==> src/rtl/mux_arb_2to1_4bit_if.sv <==
// Handshake bundle for mux_arb_2to1_4bit: two requester channels and one output channel.
// The slave modport is the arbiter's view; the master modport is the producers' and consumer's view.
interface mux_arb_2to1_4bit_if #(
    parameter int WIDTH = 4
);
    logic             in0_valid;
    logic [WIDTH-1:0] in0_data;
    logic             in0_ready;
    logic             in1_valid;
    logic [WIDTH-1:0] in1_data;
    logic             in1_ready;
    logic             out_valid;
    logic [WIDTH-1:0] out_data;
    logic             out_src;
    logic             out_ready;

    modport slave (
        input  in0_valid, in0_data, in1_valid, in1_data, out_ready,
        output in0_ready, in1_ready, out_valid, out_data, out_src
    );

    modport master (
        output in0_valid, in0_data, in1_valid, in1_data, out_ready,
        input  in0_ready, in1_ready, out_valid, out_data, out_src
    );
endinterface

==> src/rtl/mux_arb_2to1_4bit.sv <==
// 2-requester arbiter with a single-entry registered output buffer on the shared select path.
// MUX_ARB_ROUND_ROBIN_EN selects round-robin priority; when undefined, in0 has fixed priority.
//
// state    | meaning
// ST_EMPTY | output buffer holds no word (out_valid=0)
// ST_FULL  | output buffer holds a word waiting for out_ready
module mux_arb_2to1_4bit #(
    parameter int WIDTH = 4
) (
    input  logic                 clk,
    input  logic                 rst_n,
    mux_arb_2to1_4bit_if.slave   bus
);
    typedef enum logic {
        ST_EMPTY = 1'b0,
        ST_FULL  = 1'b1
    } state_t;

    state_t           r_state;
    logic [WIDTH-1:0] r_data;
    logic             r_src;

    logic w_can_accept;
    logic w_grant0;
    logic w_grant1;
    logic w_pref1;

`ifdef MUX_ARB_ROUND_ROBIN_EN
    logic r_pref1;

    // Pointer moves only on a real grant; it then favours the other requester.
    always_ff @(posedge clk) begin
        if (!rst_n) begin
            r_pref1 <= 1'b0;
        end else if (w_grant0) begin
            r_pref1 <= 1'b1;
        end else if (w_grant1) begin
            r_pref1 <= 1'b0;
        end
    end

    assign w_pref1 = r_pref1;
`else
    assign w_pref1 = 1'b0;
`endif

    // rst_n is folded in so no requester sees ready while reset is held.
    assign w_can_accept = rst_n & ((r_state == ST_EMPTY) | bus.out_ready);
    assign w_grant0     = w_can_accept & bus.in0_valid & (~bus.in1_valid | ~w_pref1);
    assign w_grant1     = w_can_accept & bus.in1_valid & (~bus.in0_valid |  w_pref1);

    always_ff @(posedge clk) begin
        if (!rst_n) begin
            r_state <= ST_EMPTY;
            r_data  <= '0;
            r_src   <= 1'b0;
        end else if (w_grant0) begin
            r_state <= ST_FULL;
            r_data  <= bus.in0_data;
            r_src   <= 1'b0;
        end else if (w_grant1) begin
            r_state <= ST_FULL;
            r_data  <= bus.in1_data;
            r_src   <= 1'b1;
        end else if (bus.out_ready) begin
            r_state <= ST_EMPTY;
        end
    end

    assign bus.in0_ready = w_grant0;
    assign bus.in1_ready = w_grant1;
    assign bus.out_valid = (r_state == ST_FULL);
    assign bus.out_data  = r_data;
    assign bus.out_src   = r_src;
endmodule

==> src/flat_wrapper.sv <==
// flat-port wrapper written by rule: the top's interface ports become plain ports
module mux_arb_2to1_4bit_flat 
#(
    parameter int WIDTH = 4
)
  (clk, rst_n, bus_in0_valid, bus_in0_data, bus_in1_valid, bus_in1_data, bus_out_ready, bus_in0_ready, bus_in1_ready, bus_out_valid, bus_out_data, bus_out_src);
  mux_arb_2to1_4bit_if #(.WIDTH(WIDTH)) bus_i ();
  input  logic clk;
  input  logic rst_n;
  input wire logic [$bits(bus_i.in0_valid)-1:0] bus_in0_valid;
  input wire logic [$bits(bus_i.in0_data)-1:0] bus_in0_data;
  input wire logic [$bits(bus_i.in1_valid)-1:0] bus_in1_valid;
  input wire logic [$bits(bus_i.in1_data)-1:0] bus_in1_data;
  input wire logic [$bits(bus_i.out_ready)-1:0] bus_out_ready;
  output wire logic [$bits(bus_i.in0_ready)-1:0] bus_in0_ready;
  output wire logic [$bits(bus_i.in1_ready)-1:0] bus_in1_ready;
  output wire logic [$bits(bus_i.out_valid)-1:0] bus_out_valid;
  output wire logic [$bits(bus_i.out_data)-1:0] bus_out_data;
  output wire logic [$bits(bus_i.out_src)-1:0] bus_out_src;
  assign bus_i.in0_valid = bus_in0_valid;
  assign bus_i.in0_data = bus_in0_data;
  assign bus_i.in1_valid = bus_in1_valid;
  assign bus_i.in1_data = bus_in1_data;
  assign bus_i.out_ready = bus_out_ready;
  assign bus_in0_ready = bus_i.in0_ready;
  assign bus_in1_ready = bus_i.in1_ready;
  assign bus_out_valid = bus_i.out_valid;
  assign bus_out_data = bus_i.out_data;
  assign bus_out_src = bus_i.out_src;
  mux_arb_2to1_4bit #(.WIDTH(WIDTH)) u_core (.clk(clk), .rst_n(rst_n), .bus(bus_i));
endmodule
==> config.mk <==
export PLATFORM = asap7
export DESIGN_NAME = mux_arb_2to1_4bit_flat
export DESIGN_NICKNAME = d
export VERILOG_FILES = /design/src/rtl/mux_arb_2to1_4bit_if.sv /design/src/rtl/mux_arb_2to1_4bit.sv /design/src/flat_wrapper.sv
export SDC_FILE = /design/constraint.sdc
export NUM_CORES = 1
export LEC_CHECK = 0
export BUFFER_PORTS_ARGS = -buffer_cell BUFx2_ASAP7_75t_R
export CORE_AREA = 1 1 5.1 5.3
export CORNER = BC
export CTS_CLUSTER_DIAMETER = 15
export DETAILED_ROUTE_END_ITERATION = 10
export DIE_AREA = 0 0 6.1 6.3
export PLACE_DENSITY = 0.69
export SLEW_MARGIN = 5
export SYNTH_ARGS = -nofsm -noshare
export SYNTH_HDL_FRONTEND = slang
export SYNTH_SLANG_ARGS = --single-unit
==> constraint.sdc <==
# times in ps, capacitances in fF
create_clock -name clk -period 130 [get_ports clk]
set_input_delay 19.5 -clock clk [delete_from_list [all_inputs] [get_ports clk]]
set_output_delay 19.5 -clock clk [all_outputs]
set_load 1 [all_outputs]
==> asap7_excerpts/config.mk <==
# From asap7/config.mk (excerpt)
# The design's config.mk overrides what is set with ?=.
export DONT_USE_CELLS          = *x1p*_ASAP7* *xp*_ASAP7*
export DONT_USE_CELLS          += SDF* ICG*
export PLACE_DENSITY ?= 0.60
export MIN_ROUTING_LAYER       ?= M2
export MIN_CLK_ROUTING_LAYER   ?= M4
export MAX_ROUTING_LAYER       ?= M7
==> asap7_excerpts/tech.lef <==
# From asap7/lef/asap7_tech_1x_201209.lef (excerpt)
LAYER M2
  TYPE ROUTING ;
  DIRECTION HORIZONTAL ;
  WIDTH 0.018 ;
  PITCH 0.045 0.036 ;
END M2
LAYER M3
  TYPE ROUTING ;
  DIRECTION VERTICAL ;
  PITCH 0.036 ;
  WIDTH 0.018 ;
END M3
LAYER M4
  TYPE ROUTING ;
  DIRECTION HORIZONTAL ;
  PITCH 0.048 ;
  WIDTH 0.024 ;
END M4
LAYER M5
  TYPE ROUTING ;
  DIRECTION VERTICAL ;
  PITCH 0.048 ;
  WIDTH 0.024 ;
END M5
LAYER M6
  TYPE ROUTING ;
  DIRECTION HORIZONTAL ;
  PITCH 0.064 ;
  WIDTH 0.032 ;
END M6
LAYER M7
  TYPE ROUTING ;
  DIRECTION VERTICAL ;
  PITCH 0.064 ;
  WIDTH 0.032 ;
  TYPE ROUTING ;
  DIRECTION VERTICAL ;
END M7
# From asap7/lef/asap7sc7p5t_28_R_1x_220121a.lef (excerpt)
SITE asap7sc7p5t
  CLASS CORE ;
  SIZE 0.054 BY 0.270 ;
END asap7sc7p5t
==> asap7_excerpts/setRC.tcl <==
# From asap7/setRC.tcl (excerpt)
# Resistance in kohm and capacitance in fF, per um of wire. Final timing uses extracted values instead.
set_layer_rc -layer M2 -resistance 4.62311E-02 -capacitance 1.84542E-01
set_layer_rc -layer M3 -resistance 3.63251E-02 -capacitance 1.53955E-01
set_layer_rc -layer M4 -resistance 2.03083E-02 -capacitance 1.89434E-01
set_layer_rc -layer M5 -resistance 1.93005E-02 -capacitance 1.71593E-01
set_layer_rc -layer M6 -resistance 1.18619E-02 -capacitance 1.76146E-01
set_layer_rc -layer M7 -resistance 1.25311E-02 -capacitance 1.47030E-01
set_wire_rc -signal -resistance 3.23151E-02 -capacitance 1.73323E-01
set_wire_rc -clock -resistance 5.13971E-02 -capacitance 1.44549E-01
==> asap7_excerpts/cells.lib <==
/* An excerpt, not the whole library; the values are those that the flow read. Cells: for some kinds
   of gate, the type with the most total area after synthesis of the first run. It also covers part
   of the worst setup path after synthesis of the first run. Delay tables are given for some arcs of
   that path. All files have the units and conditions of the first. Everything else is left out. */
/* asap7/lib/NLDM/asap7sc7p5t_INVBUF_RVT_FF_nldm_220122.lib.gz */
library (asap7sc7p5t_INVBUF_RVT_FF_nldm_211120) {
  delay_model : table_lookup;
  capacitive_load_unit (1,ff);
  leakage_power_unit : "1pW";
  time_unit : "1ps";
  voltage_unit : "1V";
  nom_temperature : 0;
  nom_voltage : 0.77;
  operating_conditions (PVT_0P77V_0C) {
    process : 1;
    temperature : 0;
    voltage : 0.77;
  }
  lu_table_template (delay_template_7x7_x1) {
    variable_1 : input_net_transition;
    variable_2 : total_output_net_capacitance;
  }
  cell (BUFx12f_ASAP7_75t_R) {
    area : 0.26244;
    leakage_power () {
      value : 521.86;
    }
    pin (Y) {
      direction : output;
      function : "A";
      max_capacitance : 368.64;
      timing () {
        related_pin : "A";
        timing_sense : positive_unate;
        timing_type : combinational;
        cell_rise (delay_template_7x7_x1) {
          index_1 ("5, 10, 20, 40, 80, 160, 320");
          index_2 ("5.76, 11.52, 23.04, 46.08, 92.16, 184.32, 368.64");
          values ( \
            "11.7695, 13.6289, 16.8438, 22.693, 33.9706, 56.3319, 100.961", \
            "13.2901, 15.1454, 18.3575, 24.2125, 35.4957, 57.8589, 102.44", \
            "15.7783, 17.655, 20.8807, 26.7487, 38.0435, 60.4112, 105.031", \
            "19.1883, 21.0962, 24.3763, 30.2871, 41.639, 64.019, 108.627", \
            "23.5832, 25.5927, 28.9187, 34.8112, 46.1412, 68.6625, 113.301", \
            "29.0419, 31.2327, 34.75, 40.7354, 52.1633, 74.497, 118.995", \
            "35.1259, 37.5945, 41.4923, 47.8605, 59.261, 81.5759, 126.105" \
          );
        }
      }
    }
    pin (A) {
      direction : input;
      capacitance : 2.60175;
    }
  }
  cell (INVx1_ASAP7_75t_R) {
    area : 0.04374;
    leakage_power () {
      value : 32.6162;
    }
    pin (Y) {
      direction : output;
      function : "!A";
      max_capacitance : 46.08;
    }
    pin (A) {
      direction : input;
      capacitance : 0.683716;
    }
  }
}
/* asap7/lib/NLDM/asap7sc7p5t_OA_RVT_FF_nldm_211120.lib.gz */
library (asap7sc7p5t_OA_RVT_FF_nldm_211120) {
  lu_table_template (delay_template_7x7_x1) {
    variable_1 : input_net_transition;
    variable_2 : total_output_net_capacitance;
  }
  cell (OA21x2_ASAP7_75t_R) {
    area : 0.10206;
    leakage_power () {
      value : 118.393;
    }
    pin (Y) {
      direction : output;
      function : "(A1 * B) + (A2 * B)";
      max_capacitance : 92.16;
    }
    pin (A1) {
      direction : input;
      capacitance : 0.618357;
    }
    pin (A2) {
      direction : input;
      capacitance : 0.64849;
    }
    pin (B) {
      direction : input;
      capacitance : 0.636321;
    }
  }
  cell (OA31x2_ASAP7_75t_R) {
    area : 0.2187;
    pin (Y) {
      direction : output;
      function : "(A1 * B1) + (A2 * B1) + (A3 * B1)";
      max_capacitance : 92.16;
      timing () {
        related_pin : "A3";
        timing_sense : positive_unate;
        timing_type : combinational;
        cell_rise (delay_template_7x7_x1) {
          index_1 ("5, 10, 20, 40, 80, 160, 320");
          index_2 ("1.44, 2.88, 5.76, 11.52, 23.04, 46.08, 92.16");
          values ( \
            "18.4112, 21.1719, 25.6701, 33.7745, 49.1873, 79.6632, 140.47", \
            "19.6394, 22.3431, 26.8892, 34.9914, 50.4238, 80.8895, 141.703", \
            "22.4587, 25.1474, 29.6834, 37.7863, 53.2123, 83.6895, 144.502", \
            "26.8276, 29.5638, 34.2378, 42.4194, 57.8266, 88.2905, 149.084", \
            "32.8139, 35.6547, 40.3114, 48.556, 64.0676, 94.7412, 155.465", \
            "41.1337, 44.2029, 49.0589, 57.3058, 72.8448, 103.516, 164.637", \
            "52.8685, 56.3086, 61.6793, 70.2997, 85.9016, 116.49, 177.548" \
          );
        }
      }
    }
    pin (A1) {
      direction : input;
      capacitance : 0.976859;
    }
    pin (A2) {
      direction : input;
      capacitance : 0.981166;
    }
    pin (A3) {
      direction : input;
      capacitance : 1.15869;
    }
    pin (B1) {
      direction : input;
      capacitance : 0.556164;
    }
  }
}
/* asap7/lib/NLDM/asap7sc7p5t_SIMPLE_RVT_FF_nldm_211120.lib.gz */
library (asap7sc7p5t_SIMPLE_RVT_FF_nldm_250407) {
  lu_table_template (delay_template_7x7) {
    variable_1 : input_net_transition;
    variable_2 : total_output_net_capacitance;
  }
  cell (AND2x4_ASAP7_75t_R) {
    area : 0.1458;
    cell_leakage_power : 182.783;
    leakage_power () {
      value : 182.783;
    }
    pin (Y) {
      direction : output;
      function : "(A * B)";
      max_capacitance : 184.32;
      timing () {
        related_pin : "B";
        timing_sense : positive_unate;
        timing_type : combinational;
        cell_rise (delay_template_7x7) {
          index_1 ("5, 10, 20, 40, 80, 160, 320");
          index_2 ("2.88, 5.76, 11.52, 23.04, 46.08, 92.16, 184.32");
          values ( \
            "14.0492, 16.5452, 20.8609, 28.7808, 44.1583, 74.7182, 135.736", \
            "15.5063, 17.9984, 22.314, 30.2444, 45.6274, 76.1916, 137.231", \
            "18.0845, 20.5913, 24.9055, 32.8447, 48.2361, 78.8027, 139.829", \
            "21.4356, 23.9774, 28.3677, 36.4382, 51.8432, 82.4045, 143.436", \
            "25.8018, 28.368, 32.7724, 40.7737, 56.2754, 86.9663, 148", \
            "31.0228, 33.8, 38.2879, 46.2863, 61.7711, 92.3017, 153.415", \
            "36.722, 39.8837, 44.7788, 52.8986, 68.2832, 98.8478, 159.849" \
          );
        }
      }
    }
    pin (A) {
      direction : input;
      capacitance : 1.12829;
    }
    pin (B) {
      direction : input;
      capacitance : 1.0873;
    }
  }
}
/* asap7/lib/NLDM/asap7sc7p5t_SEQ_RVT_FF_nldm_220123.lib */
library (asap7sc7p5t_SEQ_RVT_FF_nldm_220123) {
  cell (DFFHQNx1_ASAP7_75t_R) {
    area : 0.2916;
    leakage_power () {
      value : 150.698;
    }
    pin (QN) {
      direction : output;
      function : "IQN";
      max_capacitance : 46.08;
    }
    pin (CLK) {
      direction : input;
      capacitance : 0.52201;
    }
    pin (D) {
      direction : input;
      capacitance : 0.62135;
    }
    ff (IQN,IQNN) {
      clocked_on : "CLK";
      next_state : "!D";
    }
  }
}
; ---- Word-level counts from Yosys, hierarchy flattened
; Index checks and enable logic that the tools add are counted.
[word_totals]
elab_cells = 19
in_bits = 13
ff_bits = 6
out_inout_bits = 8
[op_classes]
bitwise_logic = 8
n_mux = 5
reduce_logical = 3
[ops]
columns = op, count
row1 = 2-to-1 mux 4 bit, 2
row2 = bitwise AND 1 bit, 4
row3 = 2-to-1 mux 1 bit, 3
row4 = NOT 1 bit, 3
row5 = nonzero test 3 bit, 1
row6 = nonzero test 2 bit, 1
row7 = OR reduction 2 bit, 1
row8 = bitwise OR 1 bit, 1

; ---- Longest topological paths before layout
; Gate-level depths: netlist of the first run.
[logic_depth]
depth_word = 7
ltp_mapped = 5

; ---- Least setup slack after synthesis of the first run
; Ideal clock, no wire load.
[synth_timing]
path_kind = register to register
from = register u_core.r_state (netlist: u_core.bus.out_valid)
to = register u_core.r_data[0] (netlist: u_core.bus.out_data[0])
t_arrival_ps = 119.6
slack_ps = -4.8
path_buffers = 1
setup_time_ps = 15.1
path_stages_with_launch = 5
cell_sequence = DFFHQNx1 OA211x2 BUFx12f AND2x4 OA31x2
[synth_between]
elab_cells_between_ends = 8
cone_classes = mux (1) / bitwise (6) / reduce/logical (1)
[synth_rtl]
columns = element, line
row1 = from (decl), mux_arb_2to1_4bit.sv:19  ; state_t r_state;
row2 = from (signal assigned), mux_arb_2to1_4bit.sv:54  ; r_state <= ST_EMPTY;
row3 = from (signal assigned), mux_arb_2to1_4bit.sv:58  ; r_state <= ST_FULL;
row4 = from (signal assigned), mux_arb_2to1_4bit.sv:62  ; r_state <= ST_FULL;
row5 = NOT 1 bit (*), mux_arb_2to1_4bit.sv:48  ; assign w_can_accept = rst_n & ((r_state == ST_EMPTY) | bus.out_ready);
row6 = bitwise OR 1 bit (*), mux_arb_2to1_4bit.sv:48
row7 = bitwise AND 1 bit (*), mux_arb_2to1_4bit.sv:48
row8 = bitwise AND 1 bit (*), mux_arb_2to1_4bit.sv:49  ; assign w_grant0 = w_can_accept & bus.in0_valid & (~bus.in1_valid | ~w_pref1);
row9 = via bus_in0_ready, flat_wrapper.sv:15  ; output wire logic [$bits(bus_i.in0_ready)-1:0] bus_in0_ready;
row10 = 2-to-1 mux 4 bit or nonzero test 2 bit (tied branches), --
row11 = to (signal assigned), mux_arb_2to1_4bit.sv:59  ; r_data <= bus.in0_data;
row12 = to (signal assigned), mux_arb_2to1_4bit.sv:63  ; r_data <= bus.in1_data;
row13 = to (decl), mux_arb_2to1_4bit.sv:20  ; logic [WIDTH-1:0] r_data;
; Mark *: on every way through the listed nets, which the timed path passes. The rest lies on a longest branch.
; A chain may end at the register's enable or synchronous reset.

; ---- Final worst setup path of the first run
[layout_timing]
from = register u_core.r_state (netlist: u_core.bus.out_valid)
to = output port bus_in0_ready
[layout_between]
elab_chain_len = 4
[layout_lines]
columns = element, line
row1 = NOT 1 bit, mux_arb_2to1_4bit.sv:48
row2 = bitwise OR 1 bit, mux_arb_2to1_4bit.sv:48
row3 = bitwise AND 1 bit, mux_arb_2to1_4bit.sv:48
row4 = bitwise AND 1 bit, mux_arb_2to1_4bit.sv:49
row5 = to (decl), flat_wrapper.sv:15
; No other way between the ends.

; ---- Use of the excerpt's cells after synthesis of the first run
[synth_cell_usage]
columns = cell, count, area_um2
row1 = DFFHQNx1, 6, 1.750
row2 = OA21x2, 10, 1.021
row3 = AND2x4, 4, 0.583
row4 = INVx1, 11, 0.481
row5 = BUFx12f, 1, 0.262
row6 = OA31x2, 1, 0.219
row7 = other types (6), 11, 1.312
row8 = all cells, 44, 5.628

; ---- Cell delays on the worst setup path before layout of the first run
; Ideal clock, no wire load.
[synth_path_start]
path_kind = register to register
launch_clk_at_ps = 0.0
[synth_arcs]
columns = cell, arc, edge_in_out, in_slew_ps, fanout, output_load_fF, cell_delay_ps
row1 = DFFHQNx1, CLK->QN, rise->rise, 0.0, 5, 3.89, 44.2
row2 = OA211x2, A1->Y, rise->rise, 31.6, 1, 2.60, 28.4
row3 = BUFx12f, A->Y, rise->rise, 14.1, 10, 10.78, 15.9
row4 = AND2x4, B->Y, rise->rise, 10.1, 1, 1.16, 14.0
row5 = OA31x2, A3->Y, rise->rise, 5.8, 1, 0.62, 17.0
[synth_capture]
t_arrival_ps = 119.6
required_ps = 114.9
slack_ps = -4.8

==> results of run 1 <==
## sequential cells by signal (all words and copies together) (netlist names)
signal / cells
u_core.bus.out_valid: 1
u_core.bus.out_data: 4
u_core.bus.out_src: 1
## metrics by stage
step	cells	cell area, µm²	utilization
2_1_floorplan	44	5.63	-
3_3_place_gp	96	7.90	0.482
3_5_place_dp	96	7.90	0.482
4_1_cts	102	8.40	0.512
5_1_grt	103	8.53	0.520
6_report	103	8.53	0.520
## power groups by stage
stage	logic, mW	registers, mW	clock network (mW)
global route	0.0663	0.0793	0.0591
floorplan	0.0388	0.0812	0
finish	0.0632	0.0792	0.0555
CTS	0.0617	0.0791	0.0560
global placement	0.0571	0.0810	0
detailed placement	0.0576	0.0810	0
## logic make-up after synthesis
group,count (synthesis)
simple gates,8
flops,6
buf+inv,13
compound gates,17
## worst min path at each step
stage	startpoint	end	depth (start not counted)
2_1_floorplan	bus_out_ready	u_core.bus.out_valid$_SDFFE_PN0P_	2
3_3_place_gp	bus_out_ready	u_core.bus.out_valid$_SDFFE_PN0P_	3
3_5_place_dp	bus_out_ready	u_core.bus.out_valid$_SDFFE_PN0P_	3
4_1_cts	bus_out_ready	u_core.bus.out_valid$_SDFFE_PN0P_	3
5_1_grt	bus_out_ready	u_core.bus.out_valid$_SDFFE_PN0P_	3
6_report	bus_out_ready	u_core.bus.out_valid$_SDFFE_PN0P_	3
## area by class of cell
| type | instances | area, µm² | area share |
|---|---|---|---|
| Sequential cell | 6 | 1.75 | 0.205 |
| Inverter | 11 | 0.481 | 0.0564 |
| Multi-Input combinational cell | 25 | 2.99 | 0.350 |
| Timing Repair Buffer | 28 | 2.22 | 0.260 |
| Clock buffer | 3 | 0.219 | 0.0256 |
| Tap cell | 30 | 0.875 | 0.103 |
## worst min-delay path, stage by stage
cell    delay, ps
BUFx2          13
NOR2x1          7
OA21x2         16
## per-layer routing
metal | vias to the layer above | wire, µm
M7 | - | 0
M6 | 0 | 0
M5 | 0 | 11
M4 | 14 | 12
M3 | 27 | 54
M2 | 218 | 32
M1 | 199 | -
## cell usage after synthesis
library cell,instances,area share
OAI21x1,4,0.083
AND3x1,1,0.016
DFFHQNx1,6,0.31
OA211x2,1,0.021
NOR2x1,3,0.047
OA21x2,10,0.18
OA221x2,1,0.041
AND2x4,4,0.10
BUFx6f,1,0.026
BUFx12f,1,0.047
OA31x2,1,0.039
INVx1,11,0.085
## what timing repair did
item | 4_1_cts | 5_1_grt
pin swaps | 3 | 1
setup endpoints to repair | 2 | 8
resized for setup | 1 | 2
setup buffers | 3 | 1
==> results.json, run 1 <==
{
  "slowest_delay_ps": 40,
  "crit_start": "u_core.bus.out_valid$_SDFFE_PN0P_",
  "clk_path_buf_depth": 2,
  "first_pass_iters": 2,
  "reg2regPathDepth": 5,
  "syn-cell-area_um2": 5.63,
  "hold_viol": 0,
  "yosys_warnings": 1,
  "syn-num-nets": 57,
  "gp_congestion": 0.457,
  "layout_common_cells": "BUFx2, INVx1, OA21x2",
  "final.fill_count": 97,
  "path_clk_slew_ps": 9,
  "fin_nets": 88,
  "dp_slack_ps": -2.75,
  "setup_ws_ps": -12.0,
  "power.density_nw_per_um2": 23200,
  "internal-power_mw": 0.145,
  "area_growth_syn_to_layout_pct": 51.6,
  "die_y_um": 6.30,
  "fin_crit_ps": 142,
  "start_util": 0.343,
  "cts_max_level": 1,
  "std_cell_rows": 15,
  "cts_tree": "done",
  "leakagePower_nw": 5.08,
  "dieArea_um2": 38.4,
  "rsz0062_at_grt": "true",
  "crit_type": "register to output port",
  "combPwrFrac": 0.319,
  "synth_compound_area_frac": 0.365,
  "timing.fmax_mhz": 7040,
  "drive_above_1_share": 0.658,
  "critPathMostFrequentCell": "BUFx3",
  "use_m3": 0.0822,
  "rrSetupSlack_ps": -10,
  "sequentialPowerShare": 0.400,
  "worstReg2RegStart": "u_core.bus.out_valid$_SDFFE_PN0P_",
  "tns_ps": -70.4,
  "setup_viol": 8,
  "yosysUniqueCellTypes": 12,
  "switching_power_mw": 0.0532,
  "grt_pass1_vias": 493,
  "endpoint": "bus_in0_ready",
  "power_mw": 0.198,
  "clkPwrFrac": 0.280,
  "path_buf_inv": 2,
  "ys_seq_area_frac": 0.311,
  "sw_frac_of_total": 0.269,
  "postRouteAntennaNets": 0,
  "viasPerCell": 4.45,
  "diodes": 0,
  "grt-ovfl-total": 0,
  "critPathLaunchType": "register",
  "cts_hold_buf": 0,
  "drv_cap": 0,
  "num_vias": 458,
  "synth_comb_area_leader": "compound AO/OA/AOI/OAI gates",
  "syn_inst": 44,
  "io_buffers": 20,
  "arrival_ps": 122,
  "dp_hpwl_um": 85.9,
  "cts_buffers": 3,
  "synth-xor-area-share": 0,
  "ir_drop_v": 0.00633,
  "drc": 0,
  "tightest_slew_ps": 29.4,
  "path_cells": "BUFx3, OA211x2, BUFx3",
  "synth_fa_ha_area_frac": 0,
  "grt.total_usage": 0.0429,
  "syn_area_per_cell_um2": 0.128,
  "avgRoutedWirePerCell_um": 1.08,
  "holdWs_ps": 18.6,
  "status": "finished, violations left",
  "ys_ff_latch": 6,
  "r2r_end": "u_core.bus.out_data[0]$_SDFFE_PN0P_",
  "drt_iter0_drc": 8,
  "grt.busiest_layer": "M3",
  "hp-class": "primary input to register",
  "die_w_um": 6.10,
  "path_delay_family": "flip-flops",
  "clock_tree.root_cell": "BUFx2",
  "violations": "negative setup slack",
  "required_ps": 111,
  "skew_ps": 0.593,
  "grt_pass1_wl_um": 194,
  "insertion_delay_ps": 26,
  "io_pins": 21,
  "relSlewSlack": 0.908,
  "slowest_stage": "DFFHQNx1",
  "drt-total-wl_um": 111,
  "end_kind": "output port",
  "crit_path_max_fanout": 3,
  "fp.coreArea_um2": 16.4,
  "slew_violations": 0,
  "grt_max_degree": 10,
  "clkSinkCount": 6,
  "use_m4": 0.0298,
  "crit_cells": 3,
  "finalCritPeriodShare": 1.09,
  "layout_commonest_cell": "BUFx2",
  "use_m2": 0.0647,
  "yosys.area_share.simple": 0.166
}
Power figures use the tool's default switching activity.
==> run 2: changes to the inputs <==
- GPL_TIMING_DRIVEN: unset -> 0
- RECOVER_POWER: unset -> 50
==> run 2 against run 1 <==
Effect of this change:
- the run still ends with negative setup slack unresolved
- die area unchanged
- critical path depth unchanged
- worst hold slack got worse by 13 ps
- flip-flop and latch count unchanged
- non-clock buffer count decreased by 5
- cell count decreased by 4.9%
- clock skew increased by 0.41 ps
- power decreased by 0.61%
- routed wire length decreased by 4.5%
- clock power increased by 2%
- highest routed layer unchanged
==> results.json, run 2 (synthesized netlist as in run 1, its figures left out) <==
{
  "status": "finished, violations left",
  "violations": "negative setup slack",
  "rrSetupSlack_ps": -4,
  "avgRoutedWirePerCell_um": 1.08,
  "power_mw": 0.197,
  "drt-total-wl_um": 106,
  "drive_above_1_share": 0.632,
  "dieArea_um2": 38.4,
  "io_pins": 21,
  "layout_commonest_cell": "BUFx2",
  "drt_iter0_drc": 0,
  "clk_path_buf_depth": 2,
  "leakagePower_nw": 5.00,
  "clkSinkCount": 6,
  "setup_viol": 6,
  "cts_buffers": 3,
  "power.density_nw_per_um2": 23700,
  "critPathLaunchType": "register",
  "hp-class": "primary input to register",
  "final.fill_count": 95,
  "setup_ws_ps": -12.8,
  "std_cell_rows": 15,
  "grt.total_usage": 0.0383,
  "path_cells": "OA21x2, AND3x1, BUFx3",
  "arrival_ps": 123,
  "drc": 0,
  "grt_pass1_wl_um": 181,
  "path_clk_slew_ps": 10,
  "hold_viol": 0,
  "clock_tree.root_cell": "BUFx2",
  "io_buffers": 19,
  "first_pass_iters": 1,
  "diodes": 0,
  "holdWs_ps": 5.51,
  "postRouteAntennaNets": 0,
  "tns_ps": -21.6,
  "fp.coreArea_um2": 16.4,
  "tightest_slew_ps": 28.9,
  "die_y_um": 6.30,
  "seq_area_um2": 1.75,
  "start_util": 0.343,
  "cts_tree": "done",
  "cts_hold_buf": 0,
  "slowest_delay_ps": 41,
  "insertion_delay_ps": 26,
  "grt_pass1_vias": 489,
  "num_vias": 459,
  "cts_max_level": 1,
  "crit_path_max_fanout": 3,
  "end_kind": "output port",
  "relSlewSlack": 0.910,
  "largest_reg_flops": 4,
  "slowest_stage": "DFFHQNx1",
  "gp_congestion": 0.457,
  "required_ps": 111,
  "area_growth_syn_to_layout_pct": 47.7,
  "layout_common_cells": "BUFx2, INVx1, OA21x2",
  "slew_violations": 0,
  "fin_nets": 83,
  "crit_type": "register to output port",
  "finalCritPeriodShare": 1.10,
  "grt_max_degree": 10,
  "viasPerCell": 4.68,
  "multiInputGateArea_um2": 2.99,
  "drv_cap": 0,
  "grt-ovfl-total": 0,
  "ir_drop_v": 0.00677,
  "timing.fmax_mhz": 7000,
  "fin_crit_ps": 143,
  "rsz0062_at_grt": "true",
  "skew_ps": 1.00,
  "dp_hpwl_um": 83.1,
  "die_w_um": 6.10
}
run 2: path summary, 6_finish.rpt:
kind	from	endpoint	cells past startpoint
setup / recovery	u_core.bus.out_valid$_SDFFE_PN0P_	bus_in1_ready	3
hold / removal	rst_n	u_core.bus.out_valid$_SDFFE_PN0P_	2
setup reg to reg	u_core.bus.out_valid$_SDFFE_PN0P_	u_core.bus.out_data[0]$_SDFFE_PN0P_	4
hold reg to reg	u_core.bus.out_src$_SDFFE_PP0P_	u_core.bus.out_src$_SDFFE_PP0P_	2
run 2: layer usage:
metal	wire, µm	vias to the layer above	share of wire	track usage
M5	14	0	0.13	0.0424
M4	13	16	0.12	0.0206
M6	0	0	0	0
M3	43	30	0.41	0.0635
M7	0	-	0	0
M1	-	189	-	-
M2	33	224	0.31	0.0656
run 2: timing repair:
action / in CTS / in global routing
resized for setup: 3 / 0
setup buffers: 2 / 1
pin swaps: 4 / 5
cloned: 0 / 0
setup endpoints to repair: 6 / 7
hold endpoints to repair: 0 / 0
run 2: worst max-delay path: cells and delay by family, from the launching register on:
kind | cells | cell delay (ps)
AND/OR/NAND/NOR | 1 | 20
buffers and inverters | 1 | 14
flip-flops | 1 | 41
AO/OA/AOI/OAI | 1 | 21
run 2: where the power goes:
group	total [mW]	internal [mW]	leakage, nW	switching (mW)
clock network	0.0566	0.0307	0.130	0.0259
registers	0.0791	0.0769	0.969	0.00216
logic	0.0609	0.0357	3.90	0.0252
total	0.197	0.143	5.00	0.0533
run 2: cell type report:
cell class / count / share of cell area
multi-input combinational: 25 / 0.360
timing repair buffer: 22 / 0.223
sequential: 6 / 0.211
tap: 30 / 0.105
inverter: 11 / 0.0579
clock buffer: 3 / 0.0263
buffer: 1 / 0.0175
run 2: per-stage QoR:
stage	util	instances	cell area, µm²	setup WS, ps
global route	0.507	98	8.31	-16.4
CTS	0.517	98	8.49	-13.0
global placement	0.481	93	7.89	-7.06
floorplan	-	44	5.63	-3.78
finish	0.507	98	8.31	-12.8
detailed placement	0.481	93	7.89	-8.56
